This run uses the IHP SG13G2 PDK with a modified .lib file. The gates' delay, capacitance and power values were changed, so the results differ from those of the original IHP SG13G2. The other PDK files (.lef, .gds, wire RC) are unchanged.

[src/rtl/ascon_inv_permutation.sv]
// ascon_inv_permutation: iterative inverse ASCON permutation, one inverse round per clock.
// Defining ASCON_INV_PROBE_EN adds the probe_lin0..4 and probe_round observation ports.
module ascon_inv_permutation (
    input  logic        clk,
    input  logic        rst,
    input  logic        in_valid,
    output logic        in_ready,
    input  logic [3:0]  rounds_in,
    input  logic [63:0] x0_in,
    input  logic [63:0] x1_in,
    input  logic [63:0] x2_in,
    input  logic [63:0] x3_in,
    input  logic [63:0] x4_in,
    output logic        out_valid,
    input  logic        out_ready,
    output logic [63:0] x0_out,
    output logic [63:0] x1_out,
    output logic [63:0] x2_out,
    output logic [63:0] x3_out,
    output logic [63:0] x4_out
`ifdef ASCON_INV_PROBE_EN
    ,
    output logic [63:0] probe_lin0,
    output logic [63:0] probe_lin1,
    output logic [63:0] probe_lin2,
    output logic [63:0] probe_lin3,
    output logic [63:0] probe_lin4,
    output logic [3:0]  probe_round
`endif
);
    typedef enum logic [1:0] {IDLE, RUN, DONE} state_t;

    function automatic logic [63:0] rotl(input logic [63:0] v, input int k);
        return (v << k) | (v >> (64 - k));
    endfunction

    function automatic logic [63:0] ror(input logic [63:0] v, input int k);
        return (v >> k) | (v << (64 - k));
    endfunction

    // Sigma is a circulant 1 + t^a + t^b with Sigma^64 = I, so its inverse is
    // Sigma^63 = prod Sigma^(2^j); bit k of the result selects ROR(x,k).
    function automatic logic [63:0] inv_mask(input int a, input int b);
        logic [63:0] acc, f, nx;
        acc = 64'd1;
        for (int j = 0; j < 6; j++) begin
            f = 64'd1 ^ (64'd1 << ((a << j) % 64)) ^ (64'd1 << ((b << j) % 64));
            nx = '0;
            for (int k = 0; k < 64; k++)
                if (f[k]) nx = nx ^ rotl(acc, k);
            acc = nx;
        end
        return acc;
    endfunction

    function automatic logic [63:0] sig_inv(input logic [63:0] v, input logic [63:0] m);
        logic [63:0] y;
        y = '0;
        for (int k = 0; k < 64; k++)
            if (m[k]) y = y ^ ror(v, k);
        return y;
    endfunction

    localparam logic [63:0] M [5] = '{inv_mask(19, 28), inv_mask(61, 39), inv_mask(1, 6),
                                      inv_mask(10, 17), inv_mask(7, 41)};
    localparam logic [4:0] SBI [32] = '{
        5'd20, 5'd26, 5'd7,  5'd13, 5'd0,  5'd9,  5'd14, 5'd18,
        5'd10, 5'd6,  5'd29, 5'd1,  5'd25, 5'd21, 5'd19, 5'd30,
        5'd24, 5'd22, 5'd11, 5'd17, 5'd3,  5'd5,  5'd28, 5'd31,
        5'd23, 5'd27, 5'd4,  5'd8,  5'd15, 5'd12, 5'd16, 5'd2};

    state_t      st, st_n;
    logic [3:0]  cnt, r, n;
    logic [63:0] x   [5];
    logic [63:0] lin [5];
    logic [63:0] nx  [5];
    logic [4:0]  v;

    assign n = (rounds_in == 4'd0 || rounds_in > 4'd12) ? 4'd12 : rounds_in;

    always_comb begin
        v = '0;
        for (int i = 0; i < 5; i++) lin[i] = sig_inv(x[i], M[i]);
        for (int j = 0; j < 64; j++) begin
            v = SBI[{lin[0][j], lin[1][j], lin[2][j], lin[3][j], lin[4][j]}];
            nx[0][j] = v[4];
            nx[1][j] = v[3];
            nx[2][j] = v[2];
            nx[3][j] = v[1];
            nx[4][j] = v[0];
        end
        nx[2] = nx[2] ^ {56'd0, 4'hf - r, r};
    end

    always_comb begin
        st_n = (st == IDLE && in_valid)   ? RUN  :
               (st == RUN && cnt == 4'd1) ? DONE :
               (st == DONE && out_ready)  ? IDLE : st;
    end

    always_ff @(posedge clk) begin
        if (rst) begin
            st  <= IDLE;
            cnt <= '0;
            r   <= '0;
            x   <= '{default: '0};
        end else begin
            st <= st_n;
            if (st == IDLE && in_valid) begin
                cnt <= n;
                r   <= 4'd11;
                x   <= '{x0_in, x1_in, x2_in, x3_in, x4_in};
            end else if (st == RUN) begin
                cnt <= cnt - 4'd1;
                r   <= r - 4'd1;
                x   <= nx;
            end
        end
    end

    assign in_ready  = st == IDLE;
    assign out_valid = st == DONE;
    assign x0_out    = x[0];
    assign x1_out    = x[1];
    assign x2_out    = x[2];
    assign x3_out    = x[3];
    assign x4_out    = x[4];

`ifdef ASCON_INV_PROBE_EN
    assign probe_lin0  = st == RUN ? lin[0] : '0;
    assign probe_lin1  = st == RUN ? lin[1] : '0;
    assign probe_lin2  = st == RUN ? lin[2] : '0;
    assign probe_lin3  = st == RUN ? lin[3] : '0;
    assign probe_lin4  = st == RUN ? lin[4] : '0;
    assign probe_round = st == RUN ? r : '0;
`endif
endmodule

[config.mk]
export PLATFORM = ihp-sg13g2
export DESIGN_NAME = ascon_inv_permutation
export DESIGN_NICKNAME = d
export VERILOG_FILES = /design/src/rtl/ascon_inv_permutation.sv
export SDC_FILE = /design/constraint.sdc
export NUM_CORES = 2
export LEC_CHECK = 0
export BUFFER_PORTS_ARGS = -buffer_cell sg13g2_buf_2
export CAP_MARGIN = 15
export CORE_ASPECT_RATIO = 1.2
export CORE_UTILIZATION = 37
export DETAILED_ROUTE_END_ITERATION = 10
export LIB_FILES = /design/modified/sg13g2_stdcell_typ_1p20V_25C.lib
export RECOVER_POWER = 50
export SYNTH_ARGS = -nofsm -noshare
export SYNTH_HDL_FRONTEND = slang
export SYNTH_SLANG_ARGS = --single-unit
[constraint.sdc]
create_clock -name clk -period 3 [get_ports clk]
set_input_delay 0.3 -clock clk [delete_from_list [all_inputs] [get_ports clk]]
set_output_delay 0.3 -clock clk [all_outputs]
set_load 0.01 [all_outputs]
[ihp-sg13g2_excerpts/config.mk]
# Some lines of ihp-sg13g2/config.mk
# A value set with ?= is a default, which the design's own settings replace.
export DONT_USE_CELLS += \
sg13g2_lgcp_1 \
sg13g2_sighold \
sg13g2_slgcp_1 \
sg13g2_dfrbp_2
export IO_PLACER_V ?= Metal2
export IO_PLACER_H ?= Metal3
export CORE_MARGIN ?= 17.5
export PLACE_DENSITY ?= 0.65
export MIN_ROUTING_LAYER    ?= Metal2
export MAX_ROUTING_LAYER    ?= Metal5
[ihp-sg13g2_excerpts/tech.lef]
# Some lines of ihp-sg13g2/lef/sg13g2_tech.lef
LAYER Metal1
  TYPE ROUTING ;
  DIRECTION HORIZONTAL ;
  PITCH 0.42 ;
  WIDTH 0.16 ;
END Metal1
LAYER Metal2
  TYPE ROUTING ;
  DIRECTION VERTICAL ;
  PITCH 0.48 ;
  WIDTH 0.20 ;
END Metal2
LAYER Metal3
  TYPE ROUTING ;
  DIRECTION HORIZONTAL ;
  PITCH 0.42 ;
  WIDTH 0.20 ;
END Metal3
LAYER Metal4
  TYPE ROUTING ;
  DIRECTION VERTICAL ;
  PITCH 0.48 ;
  WIDTH 0.20 ;
END Metal4
LAYER Metal5
  TYPE ROUTING ;
  DIRECTION HORIZONTAL ;
  PITCH 0.42 ;
  WIDTH 0.20 ;
END Metal5
# Some lines of ihp-sg13g2/lef/sg13g2_stdcell.lef
SITE CoreSite
  CLASS CORE ;
  SIZE 0.48 BY 3.78 ;
END CoreSite
[ihp-sg13g2_excerpts/setRC.tcl]
# Some lines of ihp-sg13g2/setRC.tcl
# Resistance in kohm and capacitance in pF, per um of wire. Final timing uses extracted values instead.
set_layer_rc -layer Metal2 -resistance 2.53519E-03 -capacitance 1.69121E-04
set_layer_rc -layer Metal3 -resistance 1.54329E-03 -capacitance 1.82832E-04
set_layer_rc -layer Metal4 -resistance 6.31424E-04 -capacitance 1.66454E-04
set_layer_rc -layer Metal5 -resistance 6.84051E-04 -capacitance 8.57431E-05
set_wire_rc -signal -resistance 2.07259E-03 -capacitance 1.73072E-04
set_wire_rc -clock -resistance 2.48603E-03 -capacitance 1.44812E-04
[ihp-sg13g2_excerpts/modified/cells.lib]
/* modified .lib: these are not the original PDK's values */
/* Excerpt of the modified library that the flow read. Cells: for some kinds of gate, the type with
   the most instances after synthesis. It also covers part of the worst setup path after layout.
   Delay tables are given for some arcs of that path, cut to the rows and columns near its slews and
   loads. Further tables are examples, with their first few index points only. Other cells,
   attributes and tables are omitted. */
/* /design/modified/sg13g2_stdcell_typ_1p20V_25C.lib (modified) */
library (sg13g2_stdcell_typ_1p20V_25C) {
  delay_model : table_lookup;
  capacitive_load_unit (1,pf);
  leakage_power_unit : "1pW";
  time_unit : "1ns";
  voltage_unit : "1V";
  input_threshold_pct_fall : 50;
  input_threshold_pct_rise : 50;
  nom_voltage : 1.2;
  output_threshold_pct_fall : 50;
  output_threshold_pct_rise : 50;
  slew_lower_threshold_pct_fall : 20;
  slew_lower_threshold_pct_rise : 20;
  slew_upper_threshold_pct_fall : 80;
  slew_upper_threshold_pct_rise : 80;
  power_lut_template (POWER_7x7ds1) {
    variable_1 : input_transition_time;
    variable_2 : total_output_net_capacitance;
  }
  lu_table_template (TIMING_DELAY_7x7ds1) {
    variable_1 : input_net_transition;
    variable_2 : total_output_net_capacitance;
  }
  power_lut_template (passive_POWER_7x1ds1) {
    variable_1 : input_transition_time;
  }
  cell (sg13g2_a21oi_1) {
    area : 9.072;
    cell_leakage_power : 50.3699;
    pin (Y) {
      direction : "output";
      function : "!((A1*A2)+B1)";
      max_capacitance : 0.3;
      timing () {
        related_pin : "A2";
        timing_sense : negative_unate;
        timing_type : combinational;
        cell_rise (TIMING_DELAY_7x7ds1) {
          index_1 ("0.0186, 0.0966, 0.174");
          index_2 ("0.001, 0.0234");
          values ( \
            "0.0472531, 0.160348", \
            "0.0714871, 0.188888", \
            "0.086117, 0.212829" \
          );
        }
      }
    }
    pin (A1) {
      direction : "input";
      capacitance : 0.00256183;
    }
    pin (A2) {
      direction : "input";
      capacitance : 0.00259207;
    }
    pin (B1) {
      direction : "input";
      capacitance : 0.00244655;
    }
  }
  cell (sg13g2_and2_1) {
    area : 9.072;
    cell_leakage_power : 111.464;
    pin (X) {
      direction : "output";
      function : "(A*B)";
      max_capacitance : 0.3;
      timing () {
        related_pin : "A";
        timing_sense : positive_unate;
        timing_type : combinational;
        cell_rise (TIMING_DELAY_7x7ds1) {
          index_1 ("0.0186, 0.0966");
          index_2 ("0.001, 0.0234");
          values ( \
            "0.0709383, 0.144538", \
            "0.105381, 0.180022" \
          );
        }
      }
    }
    pin (A) {
      direction : "input";
      capacitance : 0.00180522;
    }
    pin (B) {
      direction : "input";
      capacitance : 0.00180065;
    }
  }
  cell (sg13g2_buf_1) {
    area : 7.2576;
    cell_leakage_power : 77.2219;
    pin (X) {
      direction : "output";
      function : "A";
      max_capacitance : 0.3;
      timing () {
        related_pin : "A";
        timing_sense : positive_unate;
        timing_type : combinational;
        cell_rise (TIMING_DELAY_7x7ds1) {
          index_1 ("0.174, 0.3294, 0.6408");
          index_2 ("0.001, 0.0234, 0.039, 0.0648");
          values ( \
            "0.0882198, 0.145162, 0.182192, 0.243337", \
            "0.112972, 0.172298, 0.209258, 0.270127", \
            "0.146248, 0.211657, 0.248299, 0.309091" \
          );
        }
      }
      internal_power () {
        related_pin : "A";
        rise_power (POWER_7x7ds1) {
          index_1 ("0.0186, 0.0966, 0.174");
          index_2 ("0.001, 0.0234");
          values ( \
            "0.00377152, 0.00404212", \
            "0.00359241, 0.00381421", \
            "0.00361749, 0.0037802" \
          );
        }
      }
    }
    pin (A) {
      direction : "input";
      capacitance : 0.00156174;
    }
  }
  cell (sg13g2_dfrbpq_1) {
    area : 48.9888;
    cell_leakage_power : 347.151;
    pin (Q) {
      direction : "output";
      function : "IQ";
      max_capacitance : 0.3;
      timing () {
        related_pin : "CLK";
        timing_sense : non_unate;
        timing_type : rising_edge;
        cell_rise (TIMING_DELAY_7x7ds1) {
          index_1 ("0.0186, 0.0966");
          index_2 ("0.0648, 0.108");
          values ( \
            "0.31317, 0.424344", \
            "0.348421, 0.459668" \
          );
        }
      }
    }
    pin (CLK) {
      direction : "input";
      capacitance : 0.00265889;
      internal_power () {
        rise_power (passive_POWER_7x1ds1) {
          index_1 ("0.0186, 0.0966");
          values ( \
            "0.00938978, 0.00906142" \
          );
        }
      }
    }
    pin (D) {
      direction : "input";
      capacitance : 0.00136284;
    }
    pin (RESET_B) {
      direction : "input";
      capacitance : 0.00488319;
    }
    ff (IQ,IQN) {
      clear : "RESET_B'";
      clocked_on : "CLK";
      next_state : "D";
    }
  }
  cell (sg13g2_inv_1) {
    area : 5.4432;
    cell_leakage_power : 42.2121;
    pin (Y) {
      direction : "output";
      function : "!(A)";
      max_capacitance : 0.3;
      timing () {
        related_pin : "A";
        timing_sense : negative_unate;
        timing_type : combinational;
        cell_rise (TIMING_DELAY_7x7ds1) {
          index_1 ("0.0186, 0.0966, 0.174");
          index_2 ("0.001, 0.0234, 0.039");
          values ( \
            "0.0232381, 0.0959335, 0.144795", \
            "0.0450117, 0.143938, 0.194746", \
            "0.055889, 0.181964, 0.238698" \
          );
        }
      }
    }
    pin (A) {
      direction : "input";
      capacitance : 0.00266673;
    }
  }
  cell (sg13g2_mux2_1) {
    area : 18.144;
    cell_leakage_power : 105.926;
    pin (X) {
      direction : "output";
      function : "(!S*A0)+(S*A1)";
      max_capacitance : 0.3;
      timing () {
        related_pin : "A1";
        timing_sense : positive_unate;
        timing_type : combinational;
        cell_fall (TIMING_DELAY_7x7ds1) {
          index_1 ("0.0186, 0.0966, 0.174");
          index_2 ("0.001, 0.0234, 0.039");
          values ( \
            "0.123182, 0.218145, 0.265792", \
            "0.163417, 0.259635, 0.307529", \
            "0.193928, 0.292844, 0.341088" \
          );
        }
      }
    }
    pin (A0) {
      direction : "input";
      capacitance : 0.00211322;
    }
    pin (A1) {
      direction : "input";
      capacitance : 0.0021923;
    }
    pin (S) {
      direction : "input";
      capacitance : 0.00383824;
    }
  }
  cell (sg13g2_nand2_1) {
    area : 7.2576;
    cell_leakage_power : 43.0602;
    pin (Y) {
      direction : "output";
      function : "!(A*B)";
      max_capacitance : 0.3;
      timing () {
        related_pin : "A";
        timing_sense : negative_unate;
        timing_type : combinational;
        cell_rise (TIMING_DELAY_7x7ds1) {
          index_1 ("0.0186, 0.0966, 0.174");
          index_2 ("0.001, 0.0234, 0.039");
          values ( \
            "0.0168113, 0.0642766, 0.096271", \
            "0.0323421, 0.0958396, 0.128975", \
            "0.0400927, 0.120848, 0.157941" \
          );
        }
      }
    }
    pin (A) {
      direction : "input";
      capacitance : 0.00245304;
    }
    pin (B) {
      direction : "input";
      capacitance : 0.0025314;
    }
  }
  cell (sg13g2_nor2_1) {
    area : 7.2576;
    cell_leakage_power : 35.6571;
    pin (Y) {
      direction : "output";
      function : "!(A+B)";
      max_capacitance : 0.3;
      timing () {
        related_pin : "A";
        timing_sense : negative_unate;
        timing_type : combinational;
        cell_rise (TIMING_DELAY_7x7ds1) {
          index_1 ("0.0186, 0.0966, 0.174");
          index_2 ("0.001, 0.0234");
          values ( \
            "0.0348168, 0.143521", \
            "0.0544568, 0.169353", \
            "0.0651284, 0.191893" \
          );
        }
      }
    }
    pin (A) {
      direction : "input";
      capacitance : 0.00261498;
    }
    pin (B) {
      direction : "input";
      capacitance : 0.00251039;
    }
  }
  cell (sg13g2_o21ai_1) {
    area : 9.072;
    cell_leakage_power : 69.652;
    pin (Y) {
      direction : "output";
      function : "!((A1+A2)*B1)";
      max_capacitance : 0.3;
      timing () {
        related_pin : "A2";
        timing_sense : negative_unate;
        timing_type : combinational;
        cell_fall (TIMING_DELAY_7x7ds1) {
          index_1 ("0.0186, 0.0966");
          index_2 ("0.001, 0.0234");
          values ( \
            "0.0357834, 0.121642", \
            "0.0569347, 0.153554" \
          );
        }
      }
    }
    pin (A1) {
      direction : "input";
      capacitance : 0.0023938;
    }
    pin (A2) {
      direction : "input";
      capacitance : 0.00237183;
    }
    pin (B1) {
      direction : "input";
      capacitance : 0.00227884;
    }
  }
  cell (sg13g2_or2_1) {
    area : 9.072;
    cell_leakage_power : 76.9797;
    pin (X) {
      direction : "output";
      function : "(A+B)";
      max_capacitance : 0.3;
      timing () {
        related_pin : "A";
        timing_sense : positive_unate;
        timing_type : combinational;
        cell_rise (TIMING_DELAY_7x7ds1) {
          index_1 ("0.0186, 0.0966, 0.174");
          index_2 ("0.001, 0.0234, 0.039");
          values ( \
            "0.0512937, 0.11133, 0.150854", \
            "0.0851127, 0.145625, 0.185198", \
            "0.106922, 0.168226, 0.207761" \
          );
        }
      }
    }
    pin (A) {
      direction : "input";
      capacitance : 0.001975;
    }
    pin (B) {
      direction : "input";
      capacitance : 0.0018377;
    }
  }
  cell (sg13g2_tiehi) {
    area : 7.2576;
    cell_leakage_power : 35.4203;
    pin (L_HI) {
      direction : "output";
      function : "1";
    }
  }
  cell (sg13g2_xnor2_1) {
    area : 14.5152;
    cell_leakage_power : 89.5928;
    pin (Y) {
      direction : "output";
      function : "!(A^B)";
      max_capacitance : 0.3;
      timing () {
        related_pin : "A";
        timing_sense : non_unate;
        timing_type : combinational;
        cell_rise (TIMING_DELAY_7x7ds1) {
          index_1 ("0.0186, 0.0966, 0.174");
          index_2 ("0.039, 0.0648");
          values ( \
            "0.254239, 0.391103", \
            "0.284169, 0.421118", \
            "0.310448, 0.44745" \
          );
        }
      }
      internal_power () {
        related_pin : "B";
        rise_power (POWER_7x7ds1) {
          index_1 ("0.0186, 0.0966, 0.174");
          index_2 ("0.001, 0.0234, 0.039");
          values ( \
            "0.00875013, 0.00871376, 0.00851524", \
            "0.00837922, 0.00855263, 0.00851049", \
            "0.00838536, 0.00856797, 0.00850748" \
          );
        }
      }
    }
    pin (A) {
      direction : "input";
      capacitance : 0.00528448;
    }
    pin (B) {
      direction : "input";
      capacitance : 0.00478301;
    }
  }
}
Results with the modified .lib:
### Cells and area after synthesis, for the excerpt's cell types

Cells by type
* xnor2_1: number 4140, area 60092.9 sq um
* buf_1: number 754, area 5472.2 sq um
* o21ai_1: number 579, area 5252.7 sq um
* nor2_1: number 507, area 3679.6 sq um
* a21oi_1: number 462, area 4191.3 sq um
* nand2_1: number 446, area 3236.9 sq um
* dfrbpq_1: number 330, area 16166.3 sq um
* inv_1: number 177, area 963.4 sq um
* mux2_1: number 153, area 2776.0 sq um
* and2_1: number 118, area 1070.5 sq um
* or2_1: number 46, area 417.3 sq um
* tiehi: number 1, area 7.3 sq um
* types not in the excerpt (24): number 2407, area 28723.5 sq um
* all cells: number 10120, area 132050.0 sq um

### Cell delays on the worst setup path of the routed design

Extracted parasitics: loads include the wires, and delays are computed at the effective capacitance, not at the whole load.

* path kind: flip-flop to flip-flop
* clock arrival at the launching flip-flop: 0.2526 ns

Arcs
* dfrbpq_1: timing arc CLK -> Q, edge in and out rise -> rise, input wire delay 0.0000 ns, input transition 0.0210 ns, fanout 7, output load 0.1003 pF, cell delay 0.4015 ns, arrival at the output 0.6541 ns
* buf_1: timing arc A -> X, edge in and out rise -> rise, input wire delay 0.0011 ns, input transition 0.3782 ns, fanout 5, output load 0.0525 pF, cell delay 0.2469 ns, arrival at the output 0.9021 ns
* xnor2_1: timing arc B -> Y, edge in and out rise -> rise, input wire delay 0.0007 ns, input transition 0.1864 ns, fanout 3, output load 0.0214 pF, cell delay 0.2219 ns, arrival at the output 1.1247 ns
* xnor2_1: timing arc B -> Y, edge in and out rise -> rise, input wire delay 0.0001 ns, input transition 0.2014 ns, fanout 1, output load 0.0100 pF, cell delay 0.1500 ns, arrival at the output 1.2748 ns
* xnor2_1: timing arc B -> Y, edge in and out rise -> rise, input wire delay 0.0002 ns, input transition 0.1220 ns, fanout 1, output load 0.0062 pF, cell delay 0.1135 ns, arrival at the output 1.3884 ns
* xnor2_1: timing arc B -> Y, edge in and out rise -> rise, input wire delay 0.0001 ns, input transition 0.0868 ns, fanout 1, output load 0.0155 pF, cell delay 0.1492 ns, arrival at the output 1.5377 ns
* xnor2_1: timing arc B -> Y, edge in and out rise -> rise, input wire delay 0.0003 ns, input transition 0.1453 ns, fanout 1, output load 0.0058 pF, cell delay 0.1182 ns, arrival at the output 1.6562 ns
* xnor2_1: timing arc A -> Y, edge in and out rise -> rise, input wire delay 0.0000 ns, input transition 0.0867 ns, fanout 7, output load 0.0552 pF, cell delay 0.3642 ns, arrival at the output 2.0204 ns
* buf_1: timing arc A -> X, edge in and out rise -> rise, input wire delay 0.0031 ns, input transition 0.4331 ns, fanout 6, output load 0.0230 pF, cell delay 0.1842 ns, arrival at the output 2.2077 ns
* o21ai_1: timing arc A2 -> Y, edge in and out rise -> fall, input wire delay 0.0002 ns, input transition 0.0885 ns, fanout 1, output load 0.0038 pF, cell delay 0.0668 ns, arrival at the output 2.2746 ns
* mux2_1: timing arc A1 -> X, edge in and out fall -> fall, input wire delay 0.0000 ns, input transition 0.0433 ns, fanout 1, output load 0.0043 pF, cell delay 0.1500 ns, arrival at the output 2.4247 ns
* a21oi_1: timing arc A2 -> Y, edge in and out fall -> rise, input wire delay 0.0000 ns, input transition 0.0489 ns, fanout 1, output load 0.0227 pF, cell delay 0.1677 ns, arrival at the output 2.5924 ns
* buf_1: timing arc A -> X, edge in and out rise -> rise, input wire delay 0.0007 ns, input transition 0.1793 ns, fanout 1, output load 0.0052 pF, cell delay 0.0998 ns, arrival at the output 2.6930 ns
* xnor2_1: timing arc B -> Y, edge in and out rise -> fall, input wire delay 0.0000 ns, input transition 0.0310 ns, fanout 1, output load 0.0117 pF, cell delay 0.0848 ns, arrival at the output 2.7778 ns
* a221oi_1: timing arc B1 -> Y, edge in and out fall -> rise, input wire delay 0.0003 ns, input transition 0.0881 ns, fanout 1, output load 0.0266 pF, cell delay 0.3012 ns, arrival at the output 3.0793 ns

* arrival: 3.0801 ns
* required time: 3.0780 ns
* setup slack: -0.0021 ns

Results with the modified .lib:
==> results.json <==
{
  "outcome": "finished, violations left",
  "min_period_ns": 3.00,
  "r2r_end": "x2_out[1]",
  "final.setup_skew_ns": 0.0319,
  "wl_per_cell_um": 50.3,
  "placed_area_sq_um": 144000,
  "cts_resized": 0,
  "grt_pass1_vias": 73700,
  "setup-violations-final": 1,
  "rsz0062_at_grt": "false",
  "synth_xor_area_share_pct": 52.9,
  "hold_path.class": "in -> reg",
  "max_stage_delay_ns": 0.40,
  "cp_cell_sequence": "buf_1 -> xnor2_1 -> xnor2_1 -> xnor2_1 -> xnor2_1 -> xnor2_1 -> xnor2_1 -> buf_1 -> o21ai_1 -> mux2_1 -> a21oi_1 -> buf_1 -> xnor2_1 -> a221oi_1",
  "crit_type": "reg -> reg",
  "final_common_cell": "xnor2_1",
  "whs_path_depth": 3,
  "period_share_pct": 100,
  "fmax_ghz": 0.333,
  "cts-root-buf": "buf_16",
  "place.port_buffers": 649,
  "layout_common_cells": "xnor2_1, buf_1, buf_2, xor2_1, o21ai_1",
  "grt-ovfl-total": 0,
  "wl_metal2_um": 213000,
  "layout_setup_ws_ns": -0.00214,
  "relSlewSlack_pct": 58.6,
  "cp_max_fo": 7,
  "worstSetupStartpointType": "register",
  "maxCapViolations": 0,
  "remaining_drc_errors": 0,
  "worst_setup_path_end_kind": "register",
  "synth-compound-area-share_pct": 12.1,
  "dp_cells": 11800,
  "crit_path_frequent_cell": "xnor2_1",
  "viasPerCell": 6.93,
  "drt_wl_total_um": 596000,
  "yosysSeqAreaShare_pct": 12.2,
  "synthMuxAreaShare_pct": 2.13,
  "r2r_slack_ns": -0.002,
  "synth.cell_area_sq_um": 132000,
  "hold_start": "x1_in[45]",
  "cts.clk_slew.worst_paths_ns": 0.03,
  "io_pins": 650,
  "seqCellArea_sq_um": 16200,
  "drv_fanout": 0,
  "synthCells": 10100,
  "multi_input_comb_area_sq_um": 104000,
  "dr_wl_metal3_um": 251000,
  "synth_ff_type": "dfrbpq_1",
  "cts_tree": "done",
  "drt_first_pass_iters": 5,
  "synth-simple-area-share_pct": 11.3,
  "drt-initial-drc-count": 11100,
  "cts.htree.levels": 3,
  "rows": 172,
  "dr.max_layer_used": "Metal5",
  "clk_latency_ns": 0.28,
  "finalMaxSlewViolations": 0,
  "crit_arrival_ns": 3.08,
  "cts_setup_buffers": 0,
  "hold_viol": 0,
  "fin_area_sq_um": 146000,
  "synth_warnings": 1,
  "clockBufferDepth": 3,
  "critical_path.slowest_cell": "dfrbpq_1",
  "n_fill_cell": 23300,
  "cts_hold_buffers": 0,
  "die_x_um": 580,
  "grt_pass1_wl_um": 763000,
  "tap_cells": 0,
  "min_to": "x1_out[45]",
  "fin_nets": 12200,
  "cp_top_family": "XOR/XNOR gates",
  "area.growth.synth_to_final_pct": 10.8,
  "die_area_sq_um": 400000,
  "synth.distinct_cells": 36,
  "numCtsBuffers": 52,
  "gp_congestion": 0.775,
  "antenna_found_initial": 5,
  "tightest_slew_ns": 1.04,
  "synth_comb_area_leader": "XOR/XNOR gates",
  "grtUsageTotal_pct": 18.5,
  "coreArea_sq_um": 354000,
  "avgSynthCellArea_sq_um": 13.0,
  "cp_num_buf_inv": 3,
  "cts.sinks": 330,
  "ant_nets": 0,
  "synth_seq_cells": 330,
  "critical_path_required_ns": 3.08,
  "reg2reg_from": "x3_out[43]",
  "die_y_um": 689,
  "start_util_pct": 37.3,
  "num_vias": 82100,
  "drive_above_1_share_pct": 6.39,
  "grt_max_degree": 9,
  "instances_no_fill": 11900,
  "rr_worst_depth": 14,
  "dpl.hpwl_um": 526000,
  "failed_checks": "setup timing",
  "routed-wl-metal4_um": 121000
}
==> cells in the mapped netlist (all sizes together), types with 145 or more instances <==
master / count / area (sq um)
xnor2: 4140 / 60100
buf: 1317 / 11300
xor2: 672 / 9750
o21ai: 579 / 5250
nor2: 507 / 3680
a21oi: 462 / 4190
nand2: 447 / 3250
dfrbpq: 330 / 16200
a221oi: 274 / 3980
nor3: 194 / 1760
inv: 178 / 974
mux2: 155 / 2820
nand2b: 154 / 1400
nand3: 145 / 1320
==> logic make-up (layout without fill, tap and decap cells) <==
family / after synthesis / after routing
AOI/OAI and AO/OA: 1528 / 1528
xor gates and xnor gates: 4812 / 4812
muxes: 155 / 155
DFF: 330 / 330
buffers and inverters: 1496 / 2895
other: 1 / 333
and+or+nand+nor: 1798 / 1798
==> routing by layer <==
layer | GRT usage (%) | vias up
Metal5 | 0.663 | -
Metal1 | - | 35500
Metal2 | 37.8 | 38300
Metal4 | 8.58 | 759
Metal3 | 28.4 | 7531
==> sequential cells by signal, summed over array words and instances (netlist names) <==
register and cells:
x4_out 64, x0_out 64, x3_out 64, r 4, x2_out 64, cnt 4, st 2, x1_out 64
==> layout make-up <==
type / count / area share, %
flip-flops and latches: 330 / 11.1
clock buffers: 58 / 1.78
diodes: 3 / 0.0112
tie cells: 330 / 1.64
inverters: 178 / 0.666
clock inverters: 5 / 0.0310
multi-input cells: 8293 / 70.8
repair buffers: 2654 / 14.0
==> worst register-to-register path, stage delays in order (launching register included) <==
cell and delay [ns]:
dfrbpq_1 0.40, buf_1 0.25, xnor2_1 0.22, xnor2_1 0.15, xnor2_1 0.11, xnor2_1 0.15, xnor2_1 0.12, xnor2_1 0.36
buf_1 0.19, o21ai_1 0.07, mux2_1 0.15, a21oi_1 0.17, buf_1 0.10, xnor2_1 0.08, a221oi_1 0.30
==> how the worst max path moves through the flow <==
stage	start	end	cells after the start
finish	x3_out[43]	x2_out[1]	14
global route	x4_out[58]	x2_out[38]	12
CTS	x0_out[28]	x1_out[25]	13
detailed placement	x0_out[3]	x2_out[52]	13
global placement	x0_out[3]	x2_out[52]	14
floorplan	x2_out[16]	x2_out[3]	15
==> metrics by stage <==
step                       TNS, ns  util (%)  hold slack (ns)  worst slack, ns
after CTS                        0      41.4           0.0589          0.00877
after detailed placement         0      40.6            0.282           0.0300
final                     -0.00214      41.3            0.174         -0.00214
after global routing             0      41.3           0.0339           0.0135
after floorplan                  0         -            0.302             1.01
after global placement    -0.00209      40.6            0.286         -0.00209
Power is left out: the tool's default activity adds up to more than one toggle a clock period on the data nets, which glitch-free logic cannot reach.
